## config.mk

```make
export PLATFORM = asap7
export DESIGN_NAME = ms_countdown_flat
export DESIGN_NICKNAME = d
export VERILOG_FILES = /design/src/rtl/ms_pkg.sv /design/src/rtl/ms_countdown_if.sv /design/src/rtl/ms_prescaler.sv /design/src/rtl/ms_countdown.sv /design/src/flat_wrapper.sv
export SDC_FILE = /design/constraint.sdc
export NUM_CORES = 1
export LEC_CHECK = 0
export BUFFER_PORTS_ARGS = -buffer_cell BUFx4_ASAP7_75t_R
export CORE_ASPECT_RATIO = 0.9
export CORE_UTILIZATION = 30
export CORNER = WC
export DETAILED_ROUTE_END_ITERATION = 6
export PLACE_DENSITY_LB_ADDON = 0.25
export REMOVE_ABC_BUFFERS = 1
export SLEW_MARGIN = 10
export SYNTH_ARGS = -nofsm -noshare
export SYNTH_HDL_FRONTEND = slang
export SYNTH_SLANG_ARGS = --single-unit
```

## constraint.sdc

```tcl
# times in ps, capacitances in fF
create_clock -name clk -period 560 [get_ports clk]
set_clock_uncertainty 5 [all_clocks]
set_input_delay 140 -clock clk [delete_from_list [all_inputs] [get_ports clk]]
set_output_delay 140 -clock clk [all_outputs]
set_load 1 [all_outputs]
```

## src/rtl/ms_pkg.sv

```systemverilog
// Shared definitions for the millisecond countdown timer: default prescale
// ratio and the two-state controller encoding.
package ms_pkg;

    localparam int CYCLES_PER_MS_DEFAULT = 2500;

    typedef enum logic {
        IDLE = 1'b0,
        RUN  = 1'b1
    } ms_state_t;

endpackage

```

## src/rtl/ms_countdown_if.sv

```systemverilog
// Control and status bundle for ms_countdown; master drives requests,
// slave (the timer) returns the count and status flags.
interface ms_countdown_if #(
    parameter int WIDTH = 32
);
    // load is a single-cycle request that is always accepted on the edge it is
    // sampled (no ready); tick is a one-cycle pulse; expired is sticky until ack.
    logic             en;
    logic             load;
    logic [WIDTH-1:0] load_val;
    logic             auto_reload;
    logic             ack;
    logic [WIDTH-1:0] out;
    logic             tick;
    logic             busy;
    logic             expired;

    modport master (
        output en, load, load_val, auto_reload, ack,
        input  out, tick, busy, expired
    );

    modport slave (
        input  en, load, load_val, auto_reload, ack,
        output out, tick, busy, expired
    );

endinterface

```

## src/rtl/ms_prescaler.sv

```systemverilog
// Divides the clock down to one wrap pulse per CYCLES_PER_MS enabled cycles.
// CYCLES_PER_MS must be at least 2 so the counter has a nonzero width.
module ms_prescaler
    import ms_pkg::*;
#(
    parameter int CYCLES_PER_MS = CYCLES_PER_MS_DEFAULT
) (
    input  logic clk,
    input  logic rst,
    input  logic en,
    input  logic clr,
    output logic wrap
);

    localparam int            PW   = $clog2(CYCLES_PER_MS);
    localparam logic [PW-1:0] LAST = PW'(CYCLES_PER_MS - 1);

    logic [PW-1:0] cnt;

    always_ff @(posedge clk) begin
        if (rst || clr) begin
            cnt <= '0;
        end else if (en) begin
            cnt <= (cnt == LAST) ? '0 : cnt + PW'(1);
        end
    end

    assign wrap = en && (cnt == LAST);

endmodule

```

## src/rtl/ms_countdown.sv

```systemverilog
// Millisecond countdown timer with optional auto-reload and a sticky
// expired flag; prescaling lives in ms_prescaler.
module ms_countdown
    import ms_pkg::*;
#(
    parameter int CYCLES_PER_MS = CYCLES_PER_MS_DEFAULT,
    parameter int WIDTH         = 32
) (
    input  logic      clk,
    input  logic      rst,
    ms_countdown_if.slave bus,
    output ms_state_t state_dbg
);

    ms_state_t        state, state_n;
    logic [WIDTH-1:0] count, count_n;
    logic [WIDTH-1:0] reload_reg, reload_n;
    logic             tick_q, tick_n;
    logic             expired_q, expired_n;
    logic             exp_set;
    logic             running, wrap, dec, reload_now, clr;

    assign running = (state == RUN);
    // RUN with a zero count only occurs after an auto-reload expiry.
    assign reload_now = running && bus.en && (count == '0);
    assign dec        = running && wrap && (count != '0);
    assign clr        = bus.load || !running || reload_now;

    ms_prescaler #(
        .CYCLES_PER_MS(CYCLES_PER_MS)
    ) u_prescaler (
        .clk  (clk),
        .rst  (rst),
        .en   (bus.en && running),
        .clr  (clr),
        .wrap (wrap)
    );

    always_comb begin
        state_n  = state;
        count_n  = count;
        reload_n = reload_reg;
        tick_n   = 1'b0;
        exp_set  = 1'b0;
        if (bus.load) begin
            count_n  = bus.load_val;
            reload_n = bus.load_val;
            state_n  = (bus.load_val != '0) ? RUN : IDLE;
            exp_set  = (bus.load_val == '0);
        end else if (reload_now) begin
            count_n = reload_reg;
        end else if (dec) begin
            count_n = count - WIDTH'(1);
            tick_n  = 1'b1;
            if (count == WIDTH'(1)) begin
                exp_set = 1'b1;
                state_n = bus.auto_reload ? RUN : IDLE;
            end
        end
        // A new expiry outranks a simultaneous acknowledge.
        expired_n = exp_set ? 1'b1 : (bus.ack ? 1'b0 : expired_q);
    end

    always_ff @(posedge clk) begin
        if (rst) begin
            state      <= IDLE;
            count      <= '0;
            reload_reg <= '0;
            tick_q     <= 1'b0;
            expired_q  <= 1'b0;
        end else begin
            state      <= state_n;
            count      <= count_n;
            reload_reg <= reload_n;
            tick_q     <= tick_n;
            expired_q  <= expired_n;
        end
    end

    assign bus.out     = count;
    assign bus.tick    = tick_q;
    assign bus.busy    = running;
    assign bus.expired = expired_q;
    assign state_dbg   = state;

endmodule

```

## src/flat_wrapper.sv

```systemverilog
// flat-port wrapper written by rule: the top's interface ports become plain ports
module ms_countdown_flat import ms_pkg::*;
#(
    parameter int CYCLES_PER_MS = CYCLES_PER_MS_DEFAULT,
    parameter int WIDTH         = 32
)
  (clk, rst, state_dbg, bus_en, bus_load, bus_load_val, bus_auto_reload, bus_ack, bus_out, bus_tick, bus_busy, bus_expired);
  ms_countdown_if #(.WIDTH(WIDTH)) bus_i ();
  input  logic clk;
  input  logic rst;
  output ms_state_t state_dbg;
  input wire logic [$bits(bus_i.en)-1:0] bus_en;
  input wire logic [$bits(bus_i.load)-1:0] bus_load;
  input wire logic [$bits(bus_i.load_val)-1:0] bus_load_val;
  input wire logic [$bits(bus_i.auto_reload)-1:0] bus_auto_reload;
  input wire logic [$bits(bus_i.ack)-1:0] bus_ack;
  output wire logic [$bits(bus_i.out)-1:0] bus_out;
  output wire logic [$bits(bus_i.tick)-1:0] bus_tick;
  output wire logic [$bits(bus_i.busy)-1:0] bus_busy;
  output wire logic [$bits(bus_i.expired)-1:0] bus_expired;
  assign bus_i.en = bus_en;
  assign bus_i.load = bus_load;
  assign bus_i.load_val = bus_load_val;
  assign bus_i.auto_reload = bus_auto_reload;
  assign bus_i.ack = bus_ack;
  assign bus_out = bus_i.out;
  assign bus_tick = bus_i.tick;
  assign bus_busy = bus_i.busy;
  assign bus_expired = bus_i.expired;
  ms_countdown #(.CYCLES_PER_MS(CYCLES_PER_MS), .WIDTH(WIDTH)) u_core (.clk(clk), .rst(rst), .bus(bus_i), .state_dbg(state_dbg));
endmodule
```

## asap7_excerpts/config.mk

```make
# Excerpt of asap7/config.mk
# A value set with ?= is a default, which the design's own settings replace.
export DONT_USE_CELLS          = *x1p*_ASAP7* *xp*_ASAP7*
export DONT_USE_CELLS          += SDF* ICG*
export MIN_ROUTING_LAYER       ?= M2
export MIN_CLK_ROUTING_LAYER   ?= M4
export MAX_ROUTING_LAYER       ?= M7
```

## asap7_excerpts/tech.lef

```lef
# Excerpt of asap7/lef/asap7_tech_1x_201209.lef
LAYER M1
  TYPE ROUTING ;
  DIRECTION VERTICAL ;
  PITCH 0.036 ;
  WIDTH 0.018 ;
END M1
LAYER M2
  TYPE ROUTING ;
  DIRECTION HORIZONTAL ;
  WIDTH 0.018 ;
  PITCH 0.045 0.036 ;
END M2
LAYER M3
  TYPE ROUTING ;
  DIRECTION VERTICAL ;
  PITCH 0.036 ;
  WIDTH 0.018 ;
END M3
LAYER M4
  TYPE ROUTING ;
  DIRECTION HORIZONTAL ;
  PITCH 0.048 ;
  WIDTH 0.024 ;
END M4
LAYER M5
  TYPE ROUTING ;
  DIRECTION VERTICAL ;
  PITCH 0.048 ;
  WIDTH 0.024 ;
END M5
LAYER M6
  TYPE ROUTING ;
  DIRECTION HORIZONTAL ;
  PITCH 0.064 ;
  WIDTH 0.032 ;
END M6
LAYER M7
  TYPE ROUTING ;
  DIRECTION VERTICAL ;
  PITCH 0.064 ;
  WIDTH 0.032 ;
  TYPE ROUTING ;
  DIRECTION VERTICAL ;
END M7
# Excerpt of asap7/lef/asap7sc7p5t_28_R_1x_220121a.lef
SITE asap7sc7p5t
  CLASS CORE ;
  SIZE 0.054 BY 0.270 ;
END asap7sc7p5t
```

## asap7_excerpts/setRC.tcl

```tcl
# Excerpt of asap7/setRC.tcl
# kohm/um and fF/um, for estimates until the routed wires are extracted.
set_layer_rc -layer M2 -resistance 4.62311E-02 -capacitance 1.84542E-01
set_layer_rc -layer M3 -resistance 3.63251E-02 -capacitance 1.53955E-01
set_layer_rc -layer M4 -resistance 2.03083E-02 -capacitance 1.89434E-01
set_layer_rc -layer M5 -resistance 1.93005E-02 -capacitance 1.71593E-01
set_layer_rc -layer M6 -resistance 1.18619E-02 -capacitance 1.76146E-01
set_layer_rc -layer M7 -resistance 1.25311E-02 -capacitance 1.47030E-01
set_wire_rc -signal -resistance 3.23151E-02 -capacitance 1.73323E-01
set_wire_rc -clock -resistance 5.13971E-02 -capacitance 1.44549E-01
```

## asap7_excerpts/cells.lib

```liberty
/* Excerpt of the cell library that the flow read, with its values unchanged. It holds, for a
   selection of cell families, the type with the most instances after synthesis of the first run. It
   also covers part of the worst setup path after synthesis of the first run. Some of that path's
   arcs have their delay table, in full. Of an arc's conditions, only those that set its delay on
   the path are kept. Units and nominal conditions, the same in each file, are given once.
   Everything else is left out. */
/* asap7/lib/NLDM/asap7sc7p5t_AO_RVT_SS_nldm_211120.lib.gz */
library (asap7sc7p5t_AO_RVT_SS_nldm_211120) {
  delay_model : table_lookup;
  capacitive_load_unit (1,ff);
  leakage_power_unit : "1pW";
  time_unit : "1ps";
  voltage_unit : "1V";
  nom_temperature : 100;
  nom_voltage : 0.63;
  operating_conditions (PVT_0P63V_100C) {
    process : 1;
    temperature : 100;
    voltage : 0.63;
  }
  lu_table_template (delay_template_7x7_x1) {
    variable_1 : input_net_transition;
    variable_2 : total_output_net_capacitance;
  }
  cell (AO221x1_ASAP7_75t_R) {
    area : 0.1458;
    pin (Y) {
      direction : output;
      function : "(A1 * A2) + (B1 * B2) + (C)";
      timing () {
        related_pin : "B1";
        timing_sense : positive_unate;
        timing_type : combinational;
        when : "(A1 * !A2 * B2 * !C)";
        cell_fall (delay_template_7x7_x1) {
          index_1 ("5, 10, 20, 40, 80, 160, 320");
          index_2 ("0.72, 1.44, 2.88, 5.76, 11.52, 23.04, 46.08");
          values ( \
            "41.4094, 46.9065, 55.9303, 71.4213, 100.04, 155.982, 267.415", \
            "42.4893, 47.9806, 56.9991, 72.4971, 101.097, 157.059, 268.493", \
            "44.7449, 50.2475, 59.2692, 74.7692, 103.396, 159.344, 270.785", \
            "50.1474, 55.6475, 64.7587, 80.2289, 108.878, 164.827, 276.27", \
            "59.4056, 65.0639, 74.3334, 89.9099, 118.389, 174.314, 285.743", \
            "71.6571, 77.539, 87.0178, 102.804, 132.058, 188.378, 299.772", \
            "87.3693, 93.753, 103.491, 119.714, 149.128, 205.678, 318.053" \
          );
        }
      }
    }
    pin (A1) {
      direction : input;
      capacitance : 0.437155;
      rise_capacitance : 0.434319;
      fall_capacitance : 0.437155;
    }
    pin (A2) {
      direction : input;
      capacitance : 0.404668;
      rise_capacitance : 0.403759;
      fall_capacitance : 0.404668;
    }
    pin (B1) {
      direction : input;
      capacitance : 0.483656;
      rise_capacitance : 0.483545;
      fall_capacitance : 0.483656;
    }
    pin (B2) {
      direction : input;
      capacitance : 0.451061;
      rise_capacitance : 0.451061;
      fall_capacitance : 0.44697;
    }
    pin (C) {
      direction : input;
      capacitance : 0.447895;
      rise_capacitance : 0.443705;
      fall_capacitance : 0.447895;
    }
  }
}
/* asap7/lib/NLDM/asap7sc7p5t_INVBUF_RVT_SS_nldm_220122.lib.gz */
library (asap7sc7p5t_INVBUF_RVT_SS_nldm_211120) {
  cell (BUFx2_ASAP7_75t_R) {
    area : 0.0729;
    leakage_power () {
      value : 1885.9;
    }
    pin (Y) {
      direction : output;
      function : "A";
    }
    pin (A) {
      direction : input;
      capacitance : 0.5065;
      rise_capacitance : 0.5065;
      fall_capacitance : 0.506375;
    }
  }
  cell (INVx1_ASAP7_75t_R) {
    area : 0.04374;
    leakage_power () {
      value : 707.158;
    }
    pin (Y) {
      direction : output;
      function : "!A";
    }
    pin (A) {
      direction : input;
      capacitance : 0.578766;
      rise_capacitance : 0.578766;
      fall_capacitance : 0.578112;
    }
  }
}
/* asap7/lib/NLDM/asap7sc7p5t_OA_RVT_SS_nldm_211120.lib.gz */
library (asap7sc7p5t_OA_RVT_SS_nldm_211120) {
  cell (OA211x2_ASAP7_75t_R) {
    area : 0.11664;
    leakage_power () {
      value : 2244.72;
    }
    pin (Y) {
      direction : output;
      function : "(A1 * B * C) + (A2 * B * C)";
    }
    pin (A1) {
      direction : input;
      capacitance : 0.452518;
      rise_capacitance : 0.450054;
      fall_capacitance : 0.452518;
    }
    pin (A2) {
      direction : input;
      capacitance : 0.481403;
      rise_capacitance : 0.481403;
      fall_capacitance : 0.480953;
    }
    pin (B) {
      direction : input;
      capacitance : 0.364942;
      rise_capacitance : 0.364942;
      fall_capacitance : 0.359935;
    }
    pin (C) {
      direction : input;
      capacitance : 0.375156;
      rise_capacitance : 0.375156;
      fall_capacitance : 0.368269;
    }
  }
}
/* asap7/lib/NLDM/asap7sc7p5t_SEQ_RVT_SS_nldm_220123.lib */
library (asap7sc7p5t_SEQ_RVT_SS_nldm_220123) {
  cell (DFFHQNx1_ASAP7_75t_R) {
    area : 0.2916;
    leakage_power () {
      value : 3148.24;
    }
    pin (QN) {
      direction : output;
      function : "IQN";
    }
    pin (CLK) {
      direction : input;
      capacitance : 0.446638;
      rise_capacitance : 0.446567;
      fall_capacitance : 0.446638;
    }
    pin (D) {
      direction : input;
      capacitance : 0.524726;
      rise_capacitance : 0.524726;
      fall_capacitance : 0.518657;
    }
    ff (IQN,IQNN) {
      clocked_on : "CLK";
      next_state : "!D";
    }
  }
}
/* asap7/lib/NLDM/asap7sc7p5t_SIMPLE_RVT_SS_nldm_211120.lib.gz */
library (asap7sc7p5t_SIMPLE_RVT_SS_nldm_211120) {
  lu_table_template (delay_template_7x7_x1) {
    variable_1 : input_net_transition;
    variable_2 : total_output_net_capacitance;
  }
  cell (AND4x1_ASAP7_75t_R) {
    area : 0.10206;
    pin (Y) {
      direction : output;
      function : "(A * B * C * D)";
      timing () {
        related_pin : "C";
        timing_sense : positive_unate;
        timing_type : combinational;
        cell_rise (delay_template_7x7_x1) {
          index_1 ("5, 10, 20, 40, 80, 160, 320");
          index_2 ("0.72, 1.44, 2.88, 5.76, 11.52, 23.04, 46.08");
          values ( \
            "42.6925, 49.1964, 60.2025, 79.7712, 117.068, 190.849, 338.085", \
            "43.8731, 50.4085, 61.403, 80.9783, 118.27, 192.053, 339.292", \
            "45.9436, 52.4657, 63.4462, 83.0144, 120.322, 194.108, 341.348", \
            "49.8562, 56.3401, 67.2773, 86.8373, 124.142, 197.926, 345.17", \
            "56.5809, 63.245, 74.4758, 94.2059, 131.554, 205.337, 352.605", \
            "67.1989, 74.1178, 85.4863, 105.533, 143.366, 217.299, 364.518", \
            "83.2477, 90.7272, 102.639, 123.149, 161.103, 235.43, 382.97" \
          );
        }
      }
    }
    pin (A) {
      direction : input;
      capacitance : 0.553061;
      rise_capacitance : 0.552403;
      fall_capacitance : 0.553061;
    }
    pin (B) {
      direction : input;
      capacitance : 0.510941;
      rise_capacitance : 0.510941;
      fall_capacitance : 0.502132;
    }
    pin (C) {
      direction : input;
      capacitance : 0.507309;
      rise_capacitance : 0.507309;
      fall_capacitance : 0.496968;
    }
    pin (D) {
      direction : input;
      capacitance : 0.526481;
      rise_capacitance : 0.526481;
      fall_capacitance : 0.514802;
    }
  }
  cell (NAND2x1_ASAP7_75t_R) {
    area : 0.08748;
    leakage_power () {
      value : 1019.9;
    }
    pin (Y) {
      direction : output;
      function : "(!A) + (!B)";
    }
    pin (A) {
      direction : input;
      capacitance : 0.924899;
      rise_capacitance : 0.924899;
      fall_capacitance : 0.89242;
    }
    pin (B) {
      direction : input;
      capacitance : 0.924444;
      rise_capacitance : 0.924352;
      fall_capacitance : 0.924444;
    }
  }
}
```

Word-level counts from Yosys, hierarchy flattened

Cells that the tools add are included.

Multiplexer cells: 17
Reduce and logical (&&, ||, !) cells: 19
Equality and inequality tests: 3
$add $sub $neg: 2

Operator list:

| cell                                                                    | number |
|---|---|
| 32-bit two-way mux                                                      | 3 |
| 32-bit zero test                                                        | 2 |
| 32-bit nonzero test                                                     | 2 |
| 32-bit by 1-bit equality test with 1-bit output (second input constant) | 1 |
| 32-bit by 1-bit subtractor with 32-bit output (second input constant)   | 1 |
| 1-bit two-way mux                                                       | 13 |
| 12-bit by 1-bit adder with 12-bit output (second input constant)        | 1 |
| 12-bit equality test (second input constant)                            | 1 |
| 12-bit two-way mux                                                      | 1 |
| 2-bit nonzero test                                                      | 3 |
| 1-bit logical AND                                                       | 5 |
| 1-bit logical OR                                                        | 3 |
| 3-bit AND reduction                                                     | 1 |
| 3-bit nonzero test                                                      | 1 |
| 3-bit OR reduction                                                      | 1 |
| 2-bit != test (second input constant)                                   | 1 |
| 1-bit zero test                                                         | 1 |

Flip-flop bits (word level): 79

Longest topological paths before layout

Gate-level depths: netlist of the first run.

Depth in word-level cells: 8
Depth in mapped cells: 10

Hierarchy

A second synthesis of the first run with hierarchy kept.

Cells, all modules: 548
Area, all modules: 70.042 sq um

By module, submodules not included:

| module       | times used | area an instance (sq um) | sequential area each (sq um) | cells each |
|---|---|---|---|---|
| ms_countdown | 1          | 61.309                   | 19.537                       | 485 |
| ms_prescaler | 1          | 8.733                    | 3.499                        | 63 |

Worst setup path before layout of the first run

Ideal clock, no wire load.

Kind: register to register
Start: reg u_core.count[4], in the netlist u_core.bus.out[4]
End: reg u_core.count[26], in the netlist u_core.bus.out[26]
Cell stages (with the launch flop): 9
Path slack: 31.6 ps
Period minus slack after synthesis: 528.4 ps
Required time: 547.1 ps
Arrival: 515.5 ps
Path through: DFFHQNx1 > AND4x2 > BUFx3 > AND4x1 > AND4x1 > XNOR2x2 > AO221x1 > OA211x2 > BUFx6f

Cells in the longest elaborated chain, start to end: 4
Elaborated cells between the ends (all ways): 9
Classes of those cells: 1 x add/sub; 3 x mux; 5 x reduce/logical

Ends and longest elaborated chain:

| what                                                                              | RTL line                               | source |
|---|---|---|
| start, declared                                                                   | ms_countdown.sv:16                     | `logic [WIDTH-1:0] count, count_n;` |
| start signal, assigned                                                            | ms_countdown.sv:73                     | `count <= count_n;` |
| 32-bit by 1-bit subtractor with 32-bit output or 32-bit zero test (tied branches) | ms_countdown.sv:53, ms_countdown.sv:25 |  |
| 32-bit two-way mux or 1-bit logical AND (tied branches)                           | ms_countdown.sv:52, ms_countdown.sv:25 |  |
| 32-bit two-way mux                                                                | ms_countdown.sv:50                     | `end else if (reload_now) begin` |
| 32-bit two-way mux                                                                | ms_countdown.sv:45                     | `if (bus.load) begin` |

Parallel ways exist; a longest one is shown, timed or not. The select of a mux whose other input is x is not followed.
A chain may end at the register's enable or synchronous reset.

Worst setup path after layout of the first run

Start: reg u_core.count[3], in the netlist u_core.bus.out[3]
End: reg u_core.count[24], in the netlist u_core.bus.out[24]

Same word-level chain as after synthesis.

Cells and area after synthesis of the first run, for the excerpt's cell types

Cells by type:

| library cell     | number | area of all instances (sq um) |
|---|---|---|
| DFFHQNx1         | 79     | 23.036 |
| NAND2x1          | 53     | 4.636 |
| INVx1            | 50     | 2.187 |
| OA211x2          | 39     | 4.549 |
| BUFx2            | 34     | 2.479 |
| AND4x1           | 25     | 2.552 |
| AO221x1          | 6      | 0.875 |
| other types (31) | 252    | 28.825 |
| total            | 538    | 69.138 |

Slew, load and delay along the worst setup path after synthesis of the first run

Ideal clock, no wire load.

Kind: register to register
Clock arrival at the launching flip-flop: 0.0 ps

Arc by arc:

| library cell | timing arc | edges        | input slew (ps) | output load (fF) | cell delay (ps) |
|---|---|---|---|---|---|
| DFFHQNx1     | CLK -> QN  | rise -> rise | 0.0             | 4.38             | 98.2 |
| AND4x2       | A -> Y     | rise -> rise | 78.8            | 5.45             | 86.4 |
| BUFx3        | A -> Y     | rise -> rise | 55.2            | 4.87             | 46.0 |
| AND4x1       | B -> Y     | rise -> rise | 30.3            | 1.92             | 57.2 |
| AND4x1       | C -> Y     | rise -> rise | 40.8            | 0.86             | 51.2 |
| XNOR2x2      | B -> Y     | rise -> fall | 25.8            | 0.48             | 53.8 |
| AO221x1      | B1 -> Y    | fall -> fall | 14.8            | 0.36             | 40.8 |
| OA211x2      | B -> Y     | fall -> fall | 15.7            | 1.12             | 54.8 |
| BUFx6f       | A -> Y     | fall -> fall | 22.9            | 0.52             | 27.0 |

Arrival: 515.5 ps
Required time: 547.1 ps
Path slack: 31.6 ps

==> impl_metrics.env, run 1 <==
export IMPL_status="complete, no violations"
export IMPL_syn_to_final_growth_pct=16.4
export IMPL_viasPerCell=7.49
export IMPL_seq_area_um2=23.0
export IMPL_multiInputGateArea_um2=39.9
export IMPL_drt_wl_total_mm=1.74
export IMPL_critPathMostFrequentCell="AND4x1"
export IMPL_total_power_mw=0.304
export IMPL_worstMarginPinSlew_ps=218
export IMPL_arrival_ps=604
export IMPL_period_share_pct=95.2
export IMPL_cap_viol_max_count=0
export IMPL_std_cell_rows=53
export IMPL_m3_length_um=816
export IMPL_netlist_area_um2=69.1
export IMPL_wl_m4_um=159
export IMPL_cts_buffers=9
export IMPL_critical_path_required_ps=631
export IMPL_slowest_delay_ps=93
export IMPL_async_flop_share_pct=0
export IMPL_finalWorstSetupSlack_ps=26.8
export IMPL_port_buffers=73
export IMPL_reg2reg_to="u_core.bus.out[24]"
export IMPL_peakVddDrop_uv=1220
export IMPL_clock_fmax_ghz=1.88
export IMPL_clk_pin_slew_ps=36
export IMPL_antenna_left=0
export IMPL_cts_max_path_buffers=2
export IMPL_rr_startpoint="u_core.bus.out[3]"
export IMPL_rsz0062_at_grt="false"
export IMPL_clock_root_buffer="BUFx4"
export IMPL_grtUsageTotal_pct=7.11
export IMPL_syn_area_per_cell_um2=0.129
export IMPL_drt_pass1_iterations=3
export IMPL_drc=0
export IMPL_grt_max_degree=43
export IMPL_crit_start="u_core.bus.out[3]"
export IMPL_synth_distinct_cells=38
export IMPL_r2r_cells=7
export IMPL_gp_congestion=0.558
export IMPL_min_path_type="input pin to flip-flop"
export IMPL_drt_m2_wl_um=711
export IMPL_cts_resized=0
export IMPL_dp_hpwl_mm=1.33
export IMPL_layout_nets=656
export IMPL_synthFlopType="DFFHQNx1"
export IMPL_cp_start_kind="flip-flop"
export IMPL_postCtsSetupBuffers=0
export IMPL_leakage_nw=928
export IMPL_cts_tree="done"
export IMPL_finalSetupViolations=0
export IMPL_synth_area_top_cells="DFFHQNx1 33%, NAND2x1 6.7%, OA211x2 6.6%"
export IMPL_antennaDiodeCount=0
export IMPL_reg2reg_slack_ps=27
export IMPL_yosys_area_top_type_share_pct=33.3
export IMPL_cp_slowest_cell="AND4x1"
export IMPL_max_slew_margin_rel_pct=31.8
export IMPL_power_internal_mw=0.213
export IMPL_htree_levels=3
export IMPL_grt_pass1_wl_mm=2.64
export IMPL_io_pins=74
export IMPL_yosysSeqAreaShare_pct=33.3
export IMPL_drive_gt1_share_pct=41.5
export IMPL_fill_cells=1084
export IMPL_period_needed_ps=533
export IMPL_power_density_nw_per_um2=3770
export IMPL_floorplan_initialDensity_pct=30.3
export IMPL_crit_end="u_core.bus.out[24]"
export IMPL_ys_ff_latch=79
export IMPL_grt_pass1_vias=5076
export IMPL_crit_chain="AND4x1 > AND3x4 > AND4x1 > OA211x2 > BUFx6f > AO21x1 > OA21x2"
export IMPL_dp_slack_ps=6.35
export IMPL_p_sw_share_pct=29.7
export IMPL_layout_commonest_cell="BUFx4"
export IMPL_combPwrFrac_pct=27.6
export IMPL_finalHoldViolCount=0
export IMPL_post_drt_wl_per_cell_um=2.38
export IMPL_power_frac_clock_pct=25.0
export IMPL_cts_hold_buf=0
export IMPL_grt_remaining_overflow=0
export IMPL_pwr_share_seq_pct=47.4
export IMPL_clock_sinks=79
export IMPL_endpoint_kind="flip-flop"
export IMPL_vias=5451
export IMPL_dieArea_um2=295
export IMPL_synth_area_leader_cell="DFFHQNx1"
export IMPL_drt_initial_drc_count=135
export IMPL_yosys_warnings=1
export IMPL_layout_common_cells="82 x BUFx4, 79 x DFFHQNx1, 53 x NAND2x1"
export IMPL_fp_dieH_um=16.4
export IMPL_synthCells=538
export IMPL_finalMaxSlewViolations=0
export IMPL_core_um2=228
export IMPL_p_switching_mw=0.0902
export IMPL_die_w_um=18.0
export IMPL_path_class="flip-flop to flip-flop"
export IMPL_clkLatencyLatePin_ps=94
export IMPL_worstPathMaxFanout=14
[area by class of cell]
type | instances | area share (%)
inverters | 50 | 2.74
flip-flops and latches | 79 | 28.6
clock inverters | 3 | 0.272
multi-input cells | 362 | 49.6
clock buffers | 12 | 1.52
well taps | 106 | 3.84
repair buffers | 116 | 13.5
[power groups by stage]
stage               combinational (mW)  clock, mW  sequential [mW]
finish                          0.0838     0.0760            0.144
global route                    0.0877     0.0815            0.144
CTS                             0.0839     0.0775            0.144
detailed placement              0.0835          0            0.149
global placement                0.0832          0            0.149
floorplan                       0.0510          0            0.151
[kinds of logic after synthesis]
family	after synthesis	share of synthesized area, %
buffers and inverters	97	8.98
and+or+nand+nor	203	28.4
xor gates and xnor gates	22	5.10
AOI/OAI and AO/OA	137	24.2
DFF	79	33.3
[Yosys cell counts, types with 2 or more instances]
master	n
AND2x2	15
AND3x1	24
AND4x1	25
AND4x2	2
AND5x1	6
AO21x1	23
AO221x1	6
AOI211x1	20
AOI21x1	7
AOI221x1	2
BUFx2	34
BUFx3	6
BUFx6f	7
DFFHQNx1	79
INVx1	50
NAND2x1	53
NAND3x1	2
NOR2x1	24
NOR3x1	2
OA211x2	39
OA21x2	29
OAI21x1	5
OR2x2	12
OR3x1	14
OR4x1	11
OR5x1	9
XNOR2x2	21
[critical path: cells and delay by family (launching register included)]
family          cells  cell delay [ps]
compound gates      3              147
buf+inv             1               56
flops               1               85
simple gates        3              218
[worst min path at each step]
| stage | cells after the start | start | to |
|---|---|---|---|
| 4_1_cts | 3 | bus_load_val[20] | u_core.reload_reg[20] |
| 6_report | 3 | bus_load_val[20] | u_core.reload_reg[20] |
| 2_1_floorplan | 1 | u_core.bus.out[19] | u_core.bus.out[19] |
| 3_3_place_gp | 1 | u_core.bus.out[7] | u_core.bus.out[7] |
| 3_5_place_dp | 1 | u_core.bus.out[7] | u_core.bus.out[7] |
| 5_1_grt | 3 | bus_load_val[20] | u_core.reload_reg[20] |
[routing by layer]
layer / up-vias / part of all wire (%) / track usage (%)
M4: 53 / 9.2 / 2.63
M2: 2999 / 41 / 16.5
M3: 334 / 47 / 13.8
M1: 2065 / - / -
M6: 0 / 0 / 0
M5: 0 / 2.7 / 1.71
M7: - / 0 / 0
[through the flow]
step                instances  hold slack, ps  TNS (ps)  cell area (µm²)  util (%)
floorplan                 491            82.5     -1012             65.1         -
global placement          713            86.7         0             79.1      34.7
detailed placement        713            88.0         0             79.1      34.7
CTS                       728            84.0         0             80.5      35.3
global route              728            82.4         0             80.5      35.3
finish                    728            87.5         0             80.5      35.3
(Power assumes the default switching activity.)
==> run 2, diff against run 1 <==
Settings changed: CTS_CLUSTER_SIZE from default to 24.
Clock period 560 ps to 530 ps, I/O delays scaled along.
==> impl_metrics.env, run 2 (synthesized netlist as in run 1, its figures left out) <==
export IMPL_leakage_nw=968
export IMPL_place_area_um2=80.5
export IMPL_m3_length_um=833
export IMPL_crit_end="u_core.bus.out[30]"
export IMPL_dp_hpwl_mm=1.36
export IMPL_drt_m2_wl_um=753
export IMPL_rr_startpoint="u_core.bus.out[6]"
export IMPL_peakVddDrop_uv=1330
export IMPL_cts_tree="done"
export IMPL_cts_max_path_buffers=2
export IMPL_antenna_left=0
export IMPL_port_buffers=73
export IMPL_final_area_um2=82.6
export IMPL_layout_commonest_cell="BUFx4"
export IMPL_fill_cells=1142
export IMPL_endpoint_kind="flip-flop"
export IMPL_finalHoldViolCount=0
export IMPL_die_w_um=18.0
export IMPL_worstMarginPinSlew_ps=175
export IMPL_fp_dieH_um=16.4
export IMPL_period_share_pct=96.7
export IMPL_highest_layer="M6"
export IMPL_drive_gt1_share_pct=43.8
export IMPL_gp_congestion=0.576
export IMPL_r2r_cells=7
export IMPL_grt_remaining_overflow=0
export IMPL_clock_root_buffer="BUFx4"
export IMPL_min_path_type="input pin to flip-flop"
export IMPL_path_class="flip-flop to flip-flop"
export IMPL_critical_path_required_ps=593
export IMPL_grt_pass1_wl_mm=2.70
export IMPL_syn_to_final_growth_pct=19.5
export IMPL_dieArea_um2=295
export IMPL_grt_pass1_vias=5143
export IMPL_power_density_nw_per_um2=4080
export IMPL_layout_nets=680
export IMPL_core_um2=228
export IMPL_post_drt_wl_per_cell_um=2.36
export IMPL_grt_max_degree=38
export IMPL_grtUsageTotal_pct=7.35
export IMPL_cap_viol_max_count=0
export IMPL_reg2reg_slack_ps=17
export IMPL_io_pins=74
export IMPL_drt_pass1_iterations=4
export IMPL_std_cell_rows=53
export IMPL_clock_fmax_ghz=1.95
export IMPL_drc=0
export IMPL_drt_wl_total_mm=1.77
export IMPL_reg2reg_to="u_core.bus.out[30]"
export IMPL_cp_start_kind="flip-flop"
export IMPL_period_needed_ps=513
export IMPL_finalMaxSlewViolations=0
export IMPL_cts_hold_buf=0
export IMPL_vias=5460
export IMPL_status="complete, no violations"
export IMPL_drt_initial_drc_count=140
export IMPL_final_cells=752
export IMPL_total_power_mw=0.337
export IMPL_htree_levels=3
export IMPL_floorplan_initialDensity_pct=30.3
export IMPL_clock_sinks=79
export IMPL_arrival_ps=575
export IMPL_worstPathMaxFanout=10
export IMPL_clkLatencyLatePin_ps=96
export IMPL_clk_pin_slew_ps=37
export IMPL_cts_buffers=9
export IMPL_max_slew_margin_rel_pct=45.4
export IMPL_dp_cells=733
export IMPL_wl_m4_um=133
export IMPL_layout_common_cells="82 x BUFx4, 79 x DFFHQNx1, 64 x BUFx2"
export IMPL_antennaDiodeCount=0
export IMPL_viasPerCell=7.26
export IMPL_finalSetupViolations=0
export IMPL_rsz0062_at_grt="false"
export IMPL_crit_start="u_core.bus.out[6]"
run 2: changes by cell type in the layout (fill, tap and decap cells not counted):
cell,previous run,this run
BUFx2,37,64
AND4x1,25,24
INVx3,3,2
AND4x2,2,3
BUFx6f,2,3
BUFx4f,2,1
BUFx24,0,1
BUFx3,4,1
run 2: repair_timing:
| item | in CTS | in global routing |
|---|---|---|
| pin swaps | 0 | 1 |
| setup buffers | 0 | 4 |
| gates resized for setup | 1 | 0 |
| endpoints found under the setup margin | 1 | 2 |
run 2: metrics by stage:
stage,hold slack [ps],utilization (%),setup TNS (ps),setup slack [ps]
finish,81.0,36.2,0,17.5
global route,73.0,36.2,0,3.55
CTS,78.1,36.1,0,12.8
detailed placement,88.2,35.3,-15.1,-7.72
global placement,87.0,35.3,-11.5,-5.78
floorplan,82.5,-,-1972,-85.3
run 2: cell type report:
| type | instances | area, µm² | area share, % |
|---|---|---|---|
| Clock inverter | 2 | 0.146 | 0.176 |
| Multi-Input combinational cell | 362 | 39.9 | 48.3 |
| Tap cell | 106 | 3.09 | 3.74 |
| Clock buffer | 13 | 1.62 | 1.96 |
| Timing Repair Buffer | 140 | 12.6 | 15.3 |
| Sequential cell | 79 | 23.0 | 27.9 |
| Inverter | 50 | 2.20 | 2.67 |
run 2: worst min-delay path by stage:
stage	startpoint	end	slack, ps	depth (start not counted)
global route	bus_load_val[20]	u_core.reload_reg[20]	73	3
finish	bus_load_val[20]	u_core.reload_reg[20]	81	3
floorplan	u_core.bus.out[19]	u_core.bus.out[19]	82	1
global placement	u_core.bus.out[19]	u_core.bus.out[19]	87	1
CTS	bus_load_val[20]	u_core.reload_reg[20]	78	3
detailed placement	u_core.reload_reg[30]	u_core.reload_reg[30]	88	2
run 2: per-layer routing:
layer  up-vias  global-route usage (%)
M7           -                       0
M6           0                       0
M5           2                    1.75
M4          49                    2.23
M3         282                    14.2
M2        3014                    17.6
M1        2113                       -
run 2: power breakdown:
part           switching [mW]  internal (mW)
combinational          0.0437         0.0473
sequential            0.00459          0.147
clock                  0.0482         0.0454
run 2: critical path, cell delays in order, from the launching register on:
cell      delay (ps)
DFFHQNx1          87
AND4x2            82
BUFx2             63
AND4x1            54
AND5x1            66
XNOR2x2           56
OR3x1             47
AOI221x1          23
